<file path="config.mk">
export PLATFORM = ihp-sg13g2
export DESIGN_NAME = alu_result_stage
export DESIGN_NICKNAME = d
export VERILOG_FILES = /design/src/rtl/alu_pkg.sv /design/src/rtl/alu_skid_fifo2.sv /design/src/rtl/alu_result_stage.sv
export SDC_FILE = /design/constraint.sdc
export NUM_CORES = 1
export LEC_CHECK = 0
export ABC_AREA = 1
export BUFFER_PORTS_ARGS = -buffer_cell sg13g2_buf_2
export CORE_ASPECT_RATIO = 0.75
export CORE_UTILIZATION = 50
export CTS_CLUSTER_DIAMETER = 200
export DETAILED_ROUTE_END_ITERATION = 7
export HOLD_SLACK_MARGIN = 0.03
export MAX_ROUTING_LAYER = Metal4
export PLACE_DENSITY = 0.84
export SYNTH_ARGS = -nofsm -noshare
export SYNTH_HDL_FRONTEND = slang
export SYNTH_SLANG_ARGS = --single-unit
</file>
<file path="constraint.sdc">
create_clock -name clk -period 1.7 [get_ports clk]
set_clock_uncertainty 0.15 [all_clocks]
set_input_delay 0.255 -clock clk [delete_from_list [all_inputs] [get_ports clk]]
set_output_delay 0.255 -clock clk [all_outputs]
set_load 0.05 [all_outputs]
</file>
<file path="src/rtl/alu_pkg.sv">
// alu_pkg
// Shared definitions for the ALU and its result stage:
//   OPCODE_W          width of the opcode field carried with every result
//   OP_ADD .. OP_MIN  opcode encodings produced by the issue logic
//   is_arith(op)      1 when the opcode produces a meaningful carry (ADD/SUB)
package alu_pkg;

  localparam int OPCODE_W = 4;

  localparam logic [OPCODE_W-1:0] OP_ADD = 4'd0;
  localparam logic [OPCODE_W-1:0] OP_SUB = 4'd1;
  localparam logic [OPCODE_W-1:0] OP_AND = 4'd2;
  localparam logic [OPCODE_W-1:0] OP_OR  = 4'd3;
  localparam logic [OPCODE_W-1:0] OP_MIN = 4'd4;

  // Only add and subtract leave a carry worth reporting; every other
  // opcode (including unassigned ones) has its carry forced low.
  function automatic logic is_arith(input logic [OPCODE_W-1:0] op);
    return (op == OP_ADD) || (op == OP_SUB);
  endfunction

endpackage

</file>
<file path="src/rtl/alu_skid_fifo2.sv">
// alu_skid_fifo2
// Generic 2-entry valid/ready buffer with an opaque payload.
// Ports:
//   clk, rst_n            clock, asynchronous active-low reset
//   in_valid / in_ready   upstream handshake; in_ready depends only on
//                         registered occupancy
//   in_data               payload written on a push
//   out_valid / out_ready downstream handshake
//   out_data              head payload, zeros while empty
// Every entry passes through a register, so there is no same-cycle
// path from input to output.
module alu_skid_fifo2 #(
  parameter int DATA_W = 8
) (
  input  logic              clk,
  input  logic              rst_n,
  input  logic              in_valid,
  output logic              in_ready,
  input  logic [DATA_W-1:0] in_data,
  output logic              out_valid,
  input  logic              out_ready,
  output logic [DATA_W-1:0] out_data
);

  logic [DATA_W-1:0] mem_q [2];
  logic [DATA_W-1:0] mem_d [2];
  logic              wr_ptr_q, wr_ptr_d;
  logic              rd_ptr_q, rd_ptr_d;
  logic [1:0]        count_q, count_d;
  logic              push, pop;

  // Handshake flags come straight from the occupancy register.
  always_comb begin
    in_ready  = (count_q != 2'd2);
    out_valid = (count_q != 2'd0);
    push      = in_valid && in_ready;
    pop       = out_valid && out_ready;
    out_data  = out_valid ? mem_q[rd_ptr_q] : '0;
  end

  // Next-state for storage, the wrapping 1-bit pointers and occupancy.
  always_comb begin
    mem_d    = mem_q;
    wr_ptr_d = wr_ptr_q;
    rd_ptr_d = rd_ptr_q;
    count_d  = count_q;
    if (push) begin
      mem_d[wr_ptr_q] = in_data;
      wr_ptr_d        = ~wr_ptr_q;
    end
    if (pop) begin
      rd_ptr_d = ~rd_ptr_q;
    end
    case ({push, pop})
      2'b10:   count_d = count_q + 2'd1;
      2'b01:   count_d = count_q - 2'd1;
      default: count_d = count_q;
    endcase
  end

  always_ff @(posedge clk or negedge rst_n) begin
    if (!rst_n) begin
      mem_q[0] <= '0;
      mem_q[1] <= '0;
      wr_ptr_q <= 1'b0;
      rd_ptr_q <= 1'b0;
      count_q  <= 2'd0;
    end else begin
      mem_q    <= mem_d;
      wr_ptr_q <= wr_ptr_d;
      rd_ptr_q <= rd_ptr_d;
      count_q  <= count_d;
    end
  end

endmodule

</file>
<file path="src/rtl/alu_result_stage.sv">
// alu_result_stage
// Registered output stage behind the combinational ALU. Each accepted
// result is captured with its opcode, tag, an opcode-qualified carry and a
// zero flag, buffered in a 2-entry skid FIFO and handed to writeback.
// Ports:
//   clk, rst_n                      clock, asynchronous active-low reset
//   in_valid/in_ready               ALU-side handshake
//   in_opcode/in_result/in_carry/in_tag   ALU outputs for this cycle
//   out_valid/out_ready             writeback-side handshake
//   out_result/out_carry/out_zero/out_opcode/out_tag   head entry
//   sticky_carry/sticky_clr         carry seen on any retired entry
//   retire_count                    wrapping count of output handshakes
module alu_result_stage
  import alu_pkg::*;
#(
  parameter int WIDTH = 64,
  parameter int TAG_W = 4,
  parameter int CNT_W = 32
) (
  input  logic                clk,
  input  logic                rst_n,
  input  logic                in_valid,
  output logic                in_ready,
  input  logic [OPCODE_W-1:0] in_opcode,
  input  logic [WIDTH-1:0]    in_result,
  input  logic                in_carry,
  input  logic [TAG_W-1:0]    in_tag,
  output logic                out_valid,
  input  logic                out_ready,
  output logic [WIDTH-1:0]    out_result,
  output logic                out_carry,
  output logic                out_zero,
  output logic [OPCODE_W-1:0] out_opcode,
  output logic [TAG_W-1:0]    out_tag,
  output logic                sticky_carry,
  input  logic                sticky_clr,
  output logic [CNT_W-1:0]    retire_count
);

  localparam int PAYLOAD_W = WIDTH + 2 + OPCODE_W + TAG_W;

  logic [PAYLOAD_W-1:0] in_payload;
  logic [PAYLOAD_W-1:0] head_payload;
  logic                 cap_carry;
  logic                 cap_zero;
  logic                 pop;
  logic                 sticky_q, sticky_d;
  logic [CNT_W-1:0]     retire_q, retire_d;

  // Capture-time flags: carry only survives for ADD/SUB, zero is
  // evaluated here so the consumer never sees a wide compare.
  always_comb begin
    cap_carry  = is_arith(in_opcode) ? in_carry : 1'b0;
    cap_zero   = (in_result == '0);
    in_payload = {in_result, cap_carry, cap_zero, in_opcode, in_tag};
  end

  alu_skid_fifo2 #(
    .DATA_W (PAYLOAD_W)
  ) u_fifo (
    .clk       (clk),
    .rst_n     (rst_n),
    .in_valid  (in_valid),
    .in_ready  (in_ready),
    .in_data   (in_payload),
    .out_valid (out_valid),
    .out_ready (out_ready),
    .out_data  (head_payload)
  );

  // The FIFO returns zeros while empty, so the unpacked fields do too.
  assign {out_result, out_carry, out_zero, out_opcode, out_tag} = head_payload;

  // Retiring a carry takes priority over a clear in the same cycle.
  always_comb begin
    pop      = out_valid && out_ready;
    sticky_d = sticky_q;
    retire_d = retire_q;
    if (pop && out_carry) begin
      sticky_d = 1'b1;
    end else if (sticky_clr) begin
      sticky_d = 1'b0;
    end
    if (pop) begin
      retire_d = retire_q + CNT_W'(1);
    end
  end

  always_ff @(posedge clk or negedge rst_n) begin
    if (!rst_n) begin
      sticky_q <= 1'b0;
      retire_q <= '0;
    end else begin
      sticky_q <= sticky_d;
      retire_q <= retire_d;
    end
  end

  assign sticky_carry = sticky_q;
  assign retire_count = retire_q;

endmodule
</file>
==> flow_summary.json, run 1 <==
{
  "outcome": "finished with violations",
  "failed_checks": "max-fanout violations, negative setup slack",
  "ys_types": 23,
  "ir_drop_mv": 19.3,
  "avgSynthCellArea_sq_um": 17.5,
  "worst-path-buf-inv": 5,
  "tightest_slew_ps": 285,
  "yosys-top-cells-area": "dfrbpq_1 (60%), o21ai_1 (8.7%), a21oi_1 (6.6%)",
  "metal3WireLength_mm": 16.3,
  "final_core_util": 0.749,
  "hpwlAfterDp_mm": 25.9,
  "synth_xor_area_frac": 0.0239,
  "slew_viol_final": 0,
  "wl_mm": 40.6,
  "drv_fanout": 1,
  "powerDensity_nw_per_um2": 1070,
  "grt_max_degree": 17,
  "yosys.area_share.simple": 0.102,
  "start_util": 0.513,
  "wl_metal4_mm": 2.34,
  "fp.dieH_um": 186,
  "numCtsBuffers": 49,
  "cts_sinks": 185,
  "path_clk_slew_ps": 30,
  "cp_slowest_cell": "dfrbpq_2",
  "grt_usage": 0.154,
  "io_buffers": 186,
  "ys_ff_latch": 185,
  "swShare": 0.341,
  "hold_path.class": "in2reg",
  "finalPower_uw": 23600,
  "synth_top_area_share": 0.597,
  "fp-row-count": 39,
  "dr.pass1.iters": 5,
  "p_leak_uw": 0.703,
  "critPathCaptureType": "output port",
  "top_layer": "Metal4",
  "io_pins": 187,
  "routedWlPerCell_um": 31.1,
  "clock_latency_ps": 370,
  "start_kind": "flip-flop",
  "n_tap_cell": 0,
  "critical_path.max_fanout": 8,
  "path_cells": "inv_4 -> buf_16 -> buf_2 -> buf_4 -> o21ai_1 -> a21oi_2 -> buf_8",
  "path_class": "reg2out",
  "clk_root_buffer_cell": "buf_8",
  "yosysTopAreaCell": "dfrbpq_1",
  "num_vias": 8148,
  "diodes": 0,
  "yosysWarnings": 1,
  "drc": 0,
  "gp_routability_congestion": 0.657,
  "power.switching_uw": 8060,
  "hold_slack_ps": 66.1,
  "grt_pass1_vias": 8089,
  "syn_to_final_growth_pct": 45.9,
  "syn-num-nets": 947,
  "min_period_ps": 1700,
  "fin_tns_setup_ps": -2.53,
  "nets": 1377,
  "synthMuxAreaShare": 0.0597,
  "crit_family": "buffers and inverters",
  "p_int_uw": 15600,
  "p_seq_frac": 0.378,
  "maxCapViolCount": 0,
  "max_slew_margin": 0.886,
  "ys_seq_area_frac": 0.597,
  "synth_area_sq_um": 15200,
  "worstPathArrival_ps": 1300,
  "syn_inst": 869,
  "layout-drive-gt1-share": 0.290,
  "rsz0062_at_grt": "true",
  "min_period_over_period": 1.00,
  "viasPerCell": 6.24,
  "setup_viol": 1,
  "cp_data_required_time_ps": 1290,
  "cpPeakStageDelay_ps": 190,
  "antenna_found_initial": 0,
  "fin_ws_ps": -2.53,
  "first_iter_violations": 592,
  "tritoncts": "done",
  "drt-metal2-wl_mm": 22.0,
  "nFillCells": 1114,
  "dieArea_sq_um": 43900,
  "final-hold-violation-count": 0,
  "grt-ovfl-total": 0,
  "htree_levels": 5,
  "synth_comb_area_leader": "compound AO/OA/AOI/OAI gates",
  "combinationalPowerShare": 0.444,
  "ant_nets": 0,
  "core_sq_um": 29600,
  "max_freq_ghz": 0.587,
  "clkPwrFrac": 0.178,
  "synth-compound-area-share": 0.154,
  "clockBufferDepth": 3,
  "die_w_um": 236,
  "grt_pass1_wl_mm": 56.8
}
-- placed cells by master, fill, tap and decap left out, types with 12 or more instances in the layout --
cell,n
a21oi_1,65
a21oi_2,46
buf_1,100
buf_16,20
buf_2,156
buf_4,34
buf_8,93
dfrbpq_1,170
dfrbpq_2,15
dlygate4sd3_1,77
inv_1,115
mux2_1,50
nand2_1,97
nor2_1,40
o21ai_1,146
xnor2_1,13
xor2_1,12
-- metal layers --
| layer | global-route usage | vias to the layer above |
|---|---|---|
| Metal1 | - | 3906 |
| Metal2 | 0.280 | 3887 |
| Metal3 | 0.172 | 355 |
| Metal4 | 0.00593 | 0 |
| Metal5 | - | - |
-- per-stage QoR --
stage / instances / worst slack (ps) / area (sq um)
2_1_floorplan: 869 / -62.2 / 15200
3_3_place_gp: 1147 / 41.8 / 17800
3_5_place_dp: 1149 / 18.4 / 17800
4_1_cts: 1283 / -3.40 / 21000
5_1_grt: 1305 / -102 / 22200
6_report: 1305 / -2.53 / 22200
-- logic make-up (layout without fill, tap and decap cells) --
logic type,after synthesis,count (layout)
compound gates,257,257
mux,50,50
buf+inv,162,598
flops,185,185
xor+xnor,25,25
simple gates,190,190
-- what timing repair did --
action | 4_1_cts | 5_1_grt
gates resized for setup | 72 | 148
pin swaps | 0 | 15
endpoints found under the setup margin | 73 | 78
setup buffers | 0 | 22
hold buffers | 77 | 0
endpoints found under the hold margin | 154 | 0
-- synthesized netlist by cell type, drive strengths merged --
library cell	n
dfrbpq	185
o21ai	146
a21oi	111
inv	111
nand2	99
buf	51
mux2	50
nor2	42
xnor2	13
xor2	12
nor4	11
nand4	10
nor2b	9
nor3	9
nand3	6
and2	1
and4	1
nand2b	1
or2	1
-- worst reg2reg max path: stages, from the launching register on --
cell	delay [ps]
dfrbpq_2	210
nand2_1	70
nand2b_1	130
nor3_2	150
nand4_1	190
nor3_2	150
nand3_1	110
buf_4	100
nor2_2	70
buf_2	100
xor2_1	90
-- power groups by stage --
stage | Clock, uW | Combinational (uW) | Sequential (uW)
floorplan | 0 | 5010 | 8900
global placement | 0 | 7520 | 8870
detailed placement | 0 | 7650 | 8930
CTS | 4180 | 8500 | 8890
global route | 4400 | 11000 | 9030
finish | 4200 | 10500 | 8940
-- registers in the layout, indices dropped and copies added, names as in the netlist --
register / count
u_fifo.rd_ptr_q: 1
retire_count: 32
sticky_carry: 1
u_fifo.count_q: 2
u_fifo.mem_q: 148
u_fifo.wr_ptr_q: 1
-- final cells by class --
| class | count | area (sq um) | share of cell area |
|---|---|---|---|
| Clock buffer | 50 | 1510 | 0.0682 |
| Clock inverter | 7 | 38.1 | 0.00172 |
| Inverter | 111 | 617 | 0.0278 |
| Multi-Input combinational cell | 522 | 5430 | 0.245 |
| Sequential cell | 185 | 9090 | 0.410 |
| Timing Repair Buffer | 430 | 5480 | 0.247 |
-- final timing paths --
kind	start	endpoint	slack (ps)	depth (start not counted)
hold reg to reg	retire_count[22]	retire_count[22]	150	2
setup reg to reg	retire_count[3]	retire_count[27]	60	10
setup / recovery	u_fifo.rd_ptr_q	out_result[26]	-3	7
hold / removal	out_ready	u_fifo.count_q[0]	70	4
min in group asynchronous	rst_n	u_fifo.mem_q[1]	390	2
max in group asynchronous	rst_n	retire_count[31]	530	4
Power figures use the tool's default switching activity.
==> run 2, diff against run 1 <==
--- a/config.mk
+++ b/config.mk
@@ -13,7 +13,9 @@
 export DETAILED_ROUTE_END_ITERATION = 7
 export HOLD_SLACK_MARGIN = 0.03
 export MAX_ROUTING_LAYER = Metal4
-export PLACE_DENSITY = 0.84
+export PLACE_DENSITY = 0.89
+export RECOVER_POWER = 100
+export SLEW_MARGIN = 20
 export SYNTH_ARGS = -nofsm -noshare
 export SYNTH_HDL_FRONTEND = slang
 export SYNTH_SLANG_ARGS = --single-unit
==> run 2 against run 1 <==
  * The flow finishes with violations (max-fanout violations)
  * Power grew 1.4%
  * Clock power barely moved
  * Count of clock-buffer cells in the layout is the same
  * Combinational power about the same
  * First-iteration DRC count up 24%
  * Fmax grew 0.60%
  * Die area stayed put
  * Cell area about the same
  * Largest power group unchanged
==> flow_summary.json, run 2 (synthesis gave the netlist of run 1 again) <==
{
  "max_slew_margin": 0.893,
  "critical_path.max_fanout": 7,
  "final_cell_area_sq_um": 22200,
  "outcome": "finished with violations",
  "viasPerCell": 6.38,
  "cp_data_required_time_ps": 1290,
  "drc": 0,
  "syn_to_final_growth_pct": 46.0,
  "placed_area_sq_um": 17900,
  "start_util": 0.513,
  "die_w_um": 236,
  "io_pins": 187,
  "hold_depth": 4,
  "p_leak_uw": 0.705,
  "antenna_found_initial": 0,
  "path_clk_slew_ps": 30,
  "ant_nets": 0,
  "first_iter_violations": 733,
  "hpwlAfterDp_mm": 26.6,
  "r2r.worst_path.cells": 10,
  "drv_fanout": 1,
  "rsz0062_at_grt": "true",
  "final_common_cell": "dfrbpq_1",
  "nets": 1372,
  "hold_path.class": "in2reg",
  "setup_viol": 0,
  "cpMostUsedCell": "buf_8",
  "htree_levels": 5,
  "reg2reg_from": "retire_count[15]",
  "fin_tns_setup_ps": 0,
  "max_freq_ghz": 0.591,
  "grt_max_degree": 17,
  "layout-drive-gt1-share": 0.284,
  "fp-row-count": 39,
  "ir_drop_mv": 12.7,
  "hold_start": "out_ready",
  "nFillCells": 1099,
  "top_register": "u_fifo.mem_q",
  "worst-path-buf-inv": 5,
  "fp.dieH_um": 186,
  "reg2reg_slack_ps": 80,
  "core_sq_um": 29600,
  "min_to": "u_fifo.count_q[0]",
  "routedWlPerCell_um": 32.5,
  "numCtsBuffers": 49,
  "crit_family": "buffers and inverters",
  "io_buffers": 186,
  "path_class": "reg2out",
  "cp_slowest_cell": "dfrbpq_2",
  "wl_mm": 42.2,
  "grt_pass1_wl_mm": 60.9,
  "n_tap_cell": 0,
  "dr.pass1.iters": 5,
  "multiInputGateArea_sq_um": 5460,
  "grt_usage": 0.166,
  "start_kind": "flip-flop",
  "final-hold-violation-count": 0,
  "powerDensity_nw_per_um2": 1080,
  "worstReg2RegEnd": "retire_count[30]",
  "dieArea_sq_um": 43900,
  "clockBufferDepth": 3,
  "clk_root_buffer_cell": "buf_8",
  "min_period_over_period": 0.996,
  "final_cell_mix": "dfrbpq_1 (171), o21ai_1 (146), buf_2 (142)",
  "path_cells": "nor2_2 -> inv_2 -> buf_8 -> buf_8 -> buf_8 -> o21ai_1 -> a21oi_2 -> buf_8",
  "diodes": 0,
  "cpPeakStageDelay_ps": 200,
  "tightest_slew_ps": 269,
  "gp_routability_congestion": 0.629,
  "critPathCaptureType": "output port",
  "grt-ovfl-total": 0,
  "min_period_ps": 1690,
  "tritoncts": "done",
  "num_vias": 8297,
  "maxCapViolCount": 0,
  "finalPower_uw": 24000,
  "regArea_sq_um": 9090,
  "cts_sinks": 185,
  "hold_slack_ps": 49.3,
  "slew_viol_final": 0,
  "largest_reg_flops": 148,
  "clock_latency_ps": 370,
  "final_core_util": 0.750,
  "failed_checks": "max-fanout violations",
  "worstPathArrival_ps": 1290,
  "grt_pass1_vias": 8202
}
-- run 2: cell types whose count changed in the layout (fill, tap and decap cells not counted), moves of 4 or more --
cell / previous run / this run
buf_4: 34 / 17
a21oi_1: 65 / 56
buf_8: 93 / 114
buf_16: 20 / 16
a21oi_2: 46 / 55
buf_2: 156 / 142
buf_1: 100 / 110
-- run 2: worst max path at each step --
stage	start	endpoint	slack (ps)	cells past startpoint
global route	u_fifo.count_q[1]	out_result[23]	-60	8
global placement	out_ready	retire_count[30]	40	11
CTS	u_fifo.count_q[1]	out_result[7]	-4	8
floorplan	retire_count[1]	retire_count[30]	-60	11
finish	u_fifo.count_q[1]	out_result[7]	8	8
detailed placement	out_ready	retire_count[30]	-20	10
-- run 2: final cells by class --
| type | instances | area share |
|---|---|---|
| repair buffers | 425 | 0.247 |
| multi-input cells | 522 | 0.246 |
| inverters | 111 | 0.0274 |
| flip-flops and latches | 185 | 0.410 |
| clock buffers | 50 | 0.0681 |
| clock inverters | 7 | 0.00172 |
-- run 2: repair_timing --
action	in CTS	in global routing
setup buffers	0	5
endpoints found under the hold margin	152	0
hold buffers	76	0
resized for setup	158	86
endpoints found under the setup margin	66	77
pin swaps	0	6
-- run 2: worst min-delay path: stages --
cell and delay [ps]:
buf_2 60, buf_1 90, nor2_1 60, xor2_1 60
-- run 2: metrics by stage --
stage / std cells / worst slack [ps]
after global routing: 1300 / -62.2
after detailed placement: 1162 / -20.2
after floorplan: 869 / -62.2
final: 1300 / 7.59
after global placement: 1159 / 43.7
after CTS: 1295 / -3.80
-- run 2: metal layers --
layer	track usage	vias up	routed length (um)
Metal2	0.318	3940	22700
Metal3	0.171	465	16300
Metal4	0.00784	0	3130
Metal5	-	-	0
Metal1	-	3892	-
-- run 2: where the power goes --
| group | total, uW | switching, uW | internal, uW |
|---|---|---|---|
| logic | 10800 | 6260 | 4540 |
| clock network | 4220 | 1410 | 2810 |
| registers | 8950 | 569 | 8380 |
==> run 3, diff against run 2 <==
--- a/config.mk
+++ b/config.mk
@@ -7,15 +7,16 @@
 export LEC_CHECK = 0
 export ABC_AREA = 1
 export BUFFER_PORTS_ARGS = -buffer_cell sg13g2_buf_2
-export CORE_ASPECT_RATIO = 0.75
-export CORE_UTILIZATION = 50
+export CORE_ASPECT_RATIO = 2
+export CORE_UTILIZATION = 51
 export CTS_CLUSTER_DIAMETER = 200
 export DETAILED_ROUTE_END_ITERATION = 7
 export HOLD_SLACK_MARGIN = 0.03
 export MAX_ROUTING_LAYER = Metal4
-export PLACE_DENSITY = 0.89
+export PLACE_DENSITY = 0.88
 export RECOVER_POWER = 100
 export SLEW_MARGIN = 20
 export SYNTH_ARGS = -nofsm -noshare
 export SYNTH_HDL_FRONTEND = slang
+export SYNTH_HIERARCHICAL = 1
 export SYNTH_SLANG_ARGS = --single-unit
==> run 3 against run 2 <==
  * The flow finishes with violations (max-fanout violations, negative setup slack)
  * First-iteration DRC count is 59% higher
  * Global-route usage is 1.0 points higher
  * Count of clock-buffer cells in the layout is 1 lower
  * Critical endpoint is now retire_count[13]
==> flow_summary.json, run 3 <==
{
  "max_slew_margin": 0.870,
  "synth_area_sq_um": 17200,
  "ant_nets": 0,
  "ir_drop_mv": 14.5,
  "maxCapViolCount": 0,
  "top_usage_layer": "Metal2",
  "ys_seq_area_frac": 0.527,
  "drc": 0,
  "final_common_cell": "nand2_1",
  "fp-row-count": 68,
  "tritoncts": "done",
  "netlist_top_cells_count": "nand2_1 (295), dfrbpq_1 (185), nand4_1 (156), inv_1 (90), a21oi_1 (83)",
  "yosysTopAreaCell": "dfrbpq_1",
  "nets": 1614,
  "start_util": 0.517,
  "synth_top_area_share": 0.527,
  "first_iter_violations": 1162,
  "cts_sinks": 185,
  "min_period_over_period": 1.07,
  "final_cell_mix": "nand2_1 (293), buf_1 (175), dfrbpq_1 (175)",
  "final_cell_area_sq_um": 23700,
  "grt_pass1_wl_mm": 69.9,
  "numCtsBuffers": 49,
  "slew_viol_final": 0,
  "syn-num-nets": 1169,
  "critPathCaptureType": "flip-flop",
  "hold_path.class": "reg2reg",
  "avgSynthCellArea_sq_um": 15.8,
  "wl_mm": 50.9,
  "gp_routability_congestion": 0.657,
  "cp_data_required_time_ps": 1800,
  "outcome": "finished with violations",
  "top_register": "u_fifo/mem_q",
  "yosys-top-cells-area": "dfrbpq_1 (53%), nand2_1 (12%), nand4_1 (9.9%)",
  "metal4_usage": 0.0231,
  "drv_fanout": 1,
  "synth_most_common_cell": "nand2_1",
  "syn_to_final_growth_pct": 37.7,
  "path_clk_slew_ps": 30,
  "num_vias": 10671,
  "start_kind": "primary input",
  "hpwlAfterDp_mm": 31.5,
  "setup_viol": 11,
  "fin_ws_ps": -123,
  "min_period_ps": 1820,
  "failed_checks": "max-fanout violations, negative setup slack",
  "hold_start": "u_fifo/mem_q[49]",
  "layout-drive-gt1-share": 0.254,
  "clockBufferDepth": 3,
  "grt_usage": 0.176,
  "reg2reg_from": "u_fifo/count_q[1]",
  "grt_pass1_vias": 9549,
  "worstPathArrival_ps": 1920,
  "die_w_um": 165,
  "antenna_found_initial": 0,
  "clk_root_buffer_cell": "buf_8",
  "synth_ff_type": "dfrbpq_1",
  "critical_path.max_fanout": 3,
  "clock_latency_ps": 380,
  "path_class": "in2reg",
  "ys_types": 26,
  "htree_levels": 5,
  "n_tap_cell": 0,
  "tightest_slew_ps": 326,
  "syn_inst": 1091,
  "fp.dieH_um": 295,
  "final-hold-violation-count": 0,
  "powerDensity_nw_per_um2": 1010,
  "core_sq_um": 33300,
  "viasPerCell": 6.92,
  "grt-ovfl-total": 0,
  "largest_reg_flops": 148,
  "dieArea_sq_um": 48600,
  "hold_slack_ps": 134,
  "max_freq_ghz": 0.548,
  "yosysWarnings": 4,
  "p_leak_uw": 0.845,
  "io_buffers": 186,
  "use_metal3": 0.158,
  "grt_max_degree": 17,
  "routedWlPerCell_um": 33.0,
  "diodes": 0,
  "io_pins": 187,
  "rsz0062_at_grt": "true",
  "placed_area_sq_um": 19400,
  "use_metal2": 0.352,
  "ys_ff_latch": 185,
  "dr.pass1.iters": 5,
  "cp-startpoint": "out_ready"
}
run 3: logic make-up after synthesis:
kind of cell | share of synthesized area
and+or+nand+nor | 0.271
buffers and inverters | 0.0960
DFF | 0.527
AOI/OAI and AO/OA | 0.0849
xor gates and xnor gates | 0.0219
run 3: final timing paths:
check	endpoint	slack [ps]	depth (start not counted)
max	retire_count[13]	-120	12
min reg2reg	u_fifo/mem_q[49]	130	2
max in group asynchronous	retire_count[11]	380	4
max reg2reg	retire_count[13]	-110	12
min	u_fifo/mem_q[49]	130	2
min in group asynchronous	u_fifo/mem_q[65]	260	2
run 3: report_power, final:
group,total (uW),switching (uW),internal [uW]
clock,4250,1440,2810
sequential,9050,759,8290
combinational,10700,6520,4140
run 3: worst max-delay path: stages:
cell           delay (ps)
dlygate4sd3_1         360
buf_2                  90
nand2_2               100
nor3_2                190
nand2_2               130
nor2b_2                80
nand2_2                90
nor3_2                130
nand4_1               160
buf_2                 140
nor2_1                 90
xnor2_1               110
run 3: layer usage:
| metal | routed length, um | share of wire |
|---|---|---|
| Metal3 | 18300 | 0.36 |
| Metal5 | 0 | 0 |
| Metal2 | 25900 | 0.51 |
| Metal4 | 6770 | 0.13 |
run 3: cell type report:
class / instances / area [sq um]
clock buffers: 49 / 1500
clock inverters: 7 / 38.1
fillers: 1317 / 9610
inverters: 94 / 524
multi-input cells: 718 / 6820
flip-flops and latches: 185 / 9080
repair buffers: 488 / 5740
run 3: timing repair:
item | 4_1_cts | 5_1_grt
hold endpoints to repair | 153 | 0
pin swaps | 1 | 17
resized for setup | 124 | 118
gates cloned | 0 | 0
setup buffers | 2 | 26
hold buffers | 76 | 0
setup endpoints to repair | 76 | 88
run 3: through the flow:
step                      cells  setup slack [ps]  power [uW]   util  TNS (ps)
after global placement     1381              66.4       16700  0.581         0
after global routing       1541              -154       24900  0.712     -1560
after floorplan            1091              3.55       14500      -         0
final                      1541              -123       24000  0.712      -508
after CTS                  1515             0.463       22400  0.687         0
after detailed placement   1381              39.4       16900  0.581         0
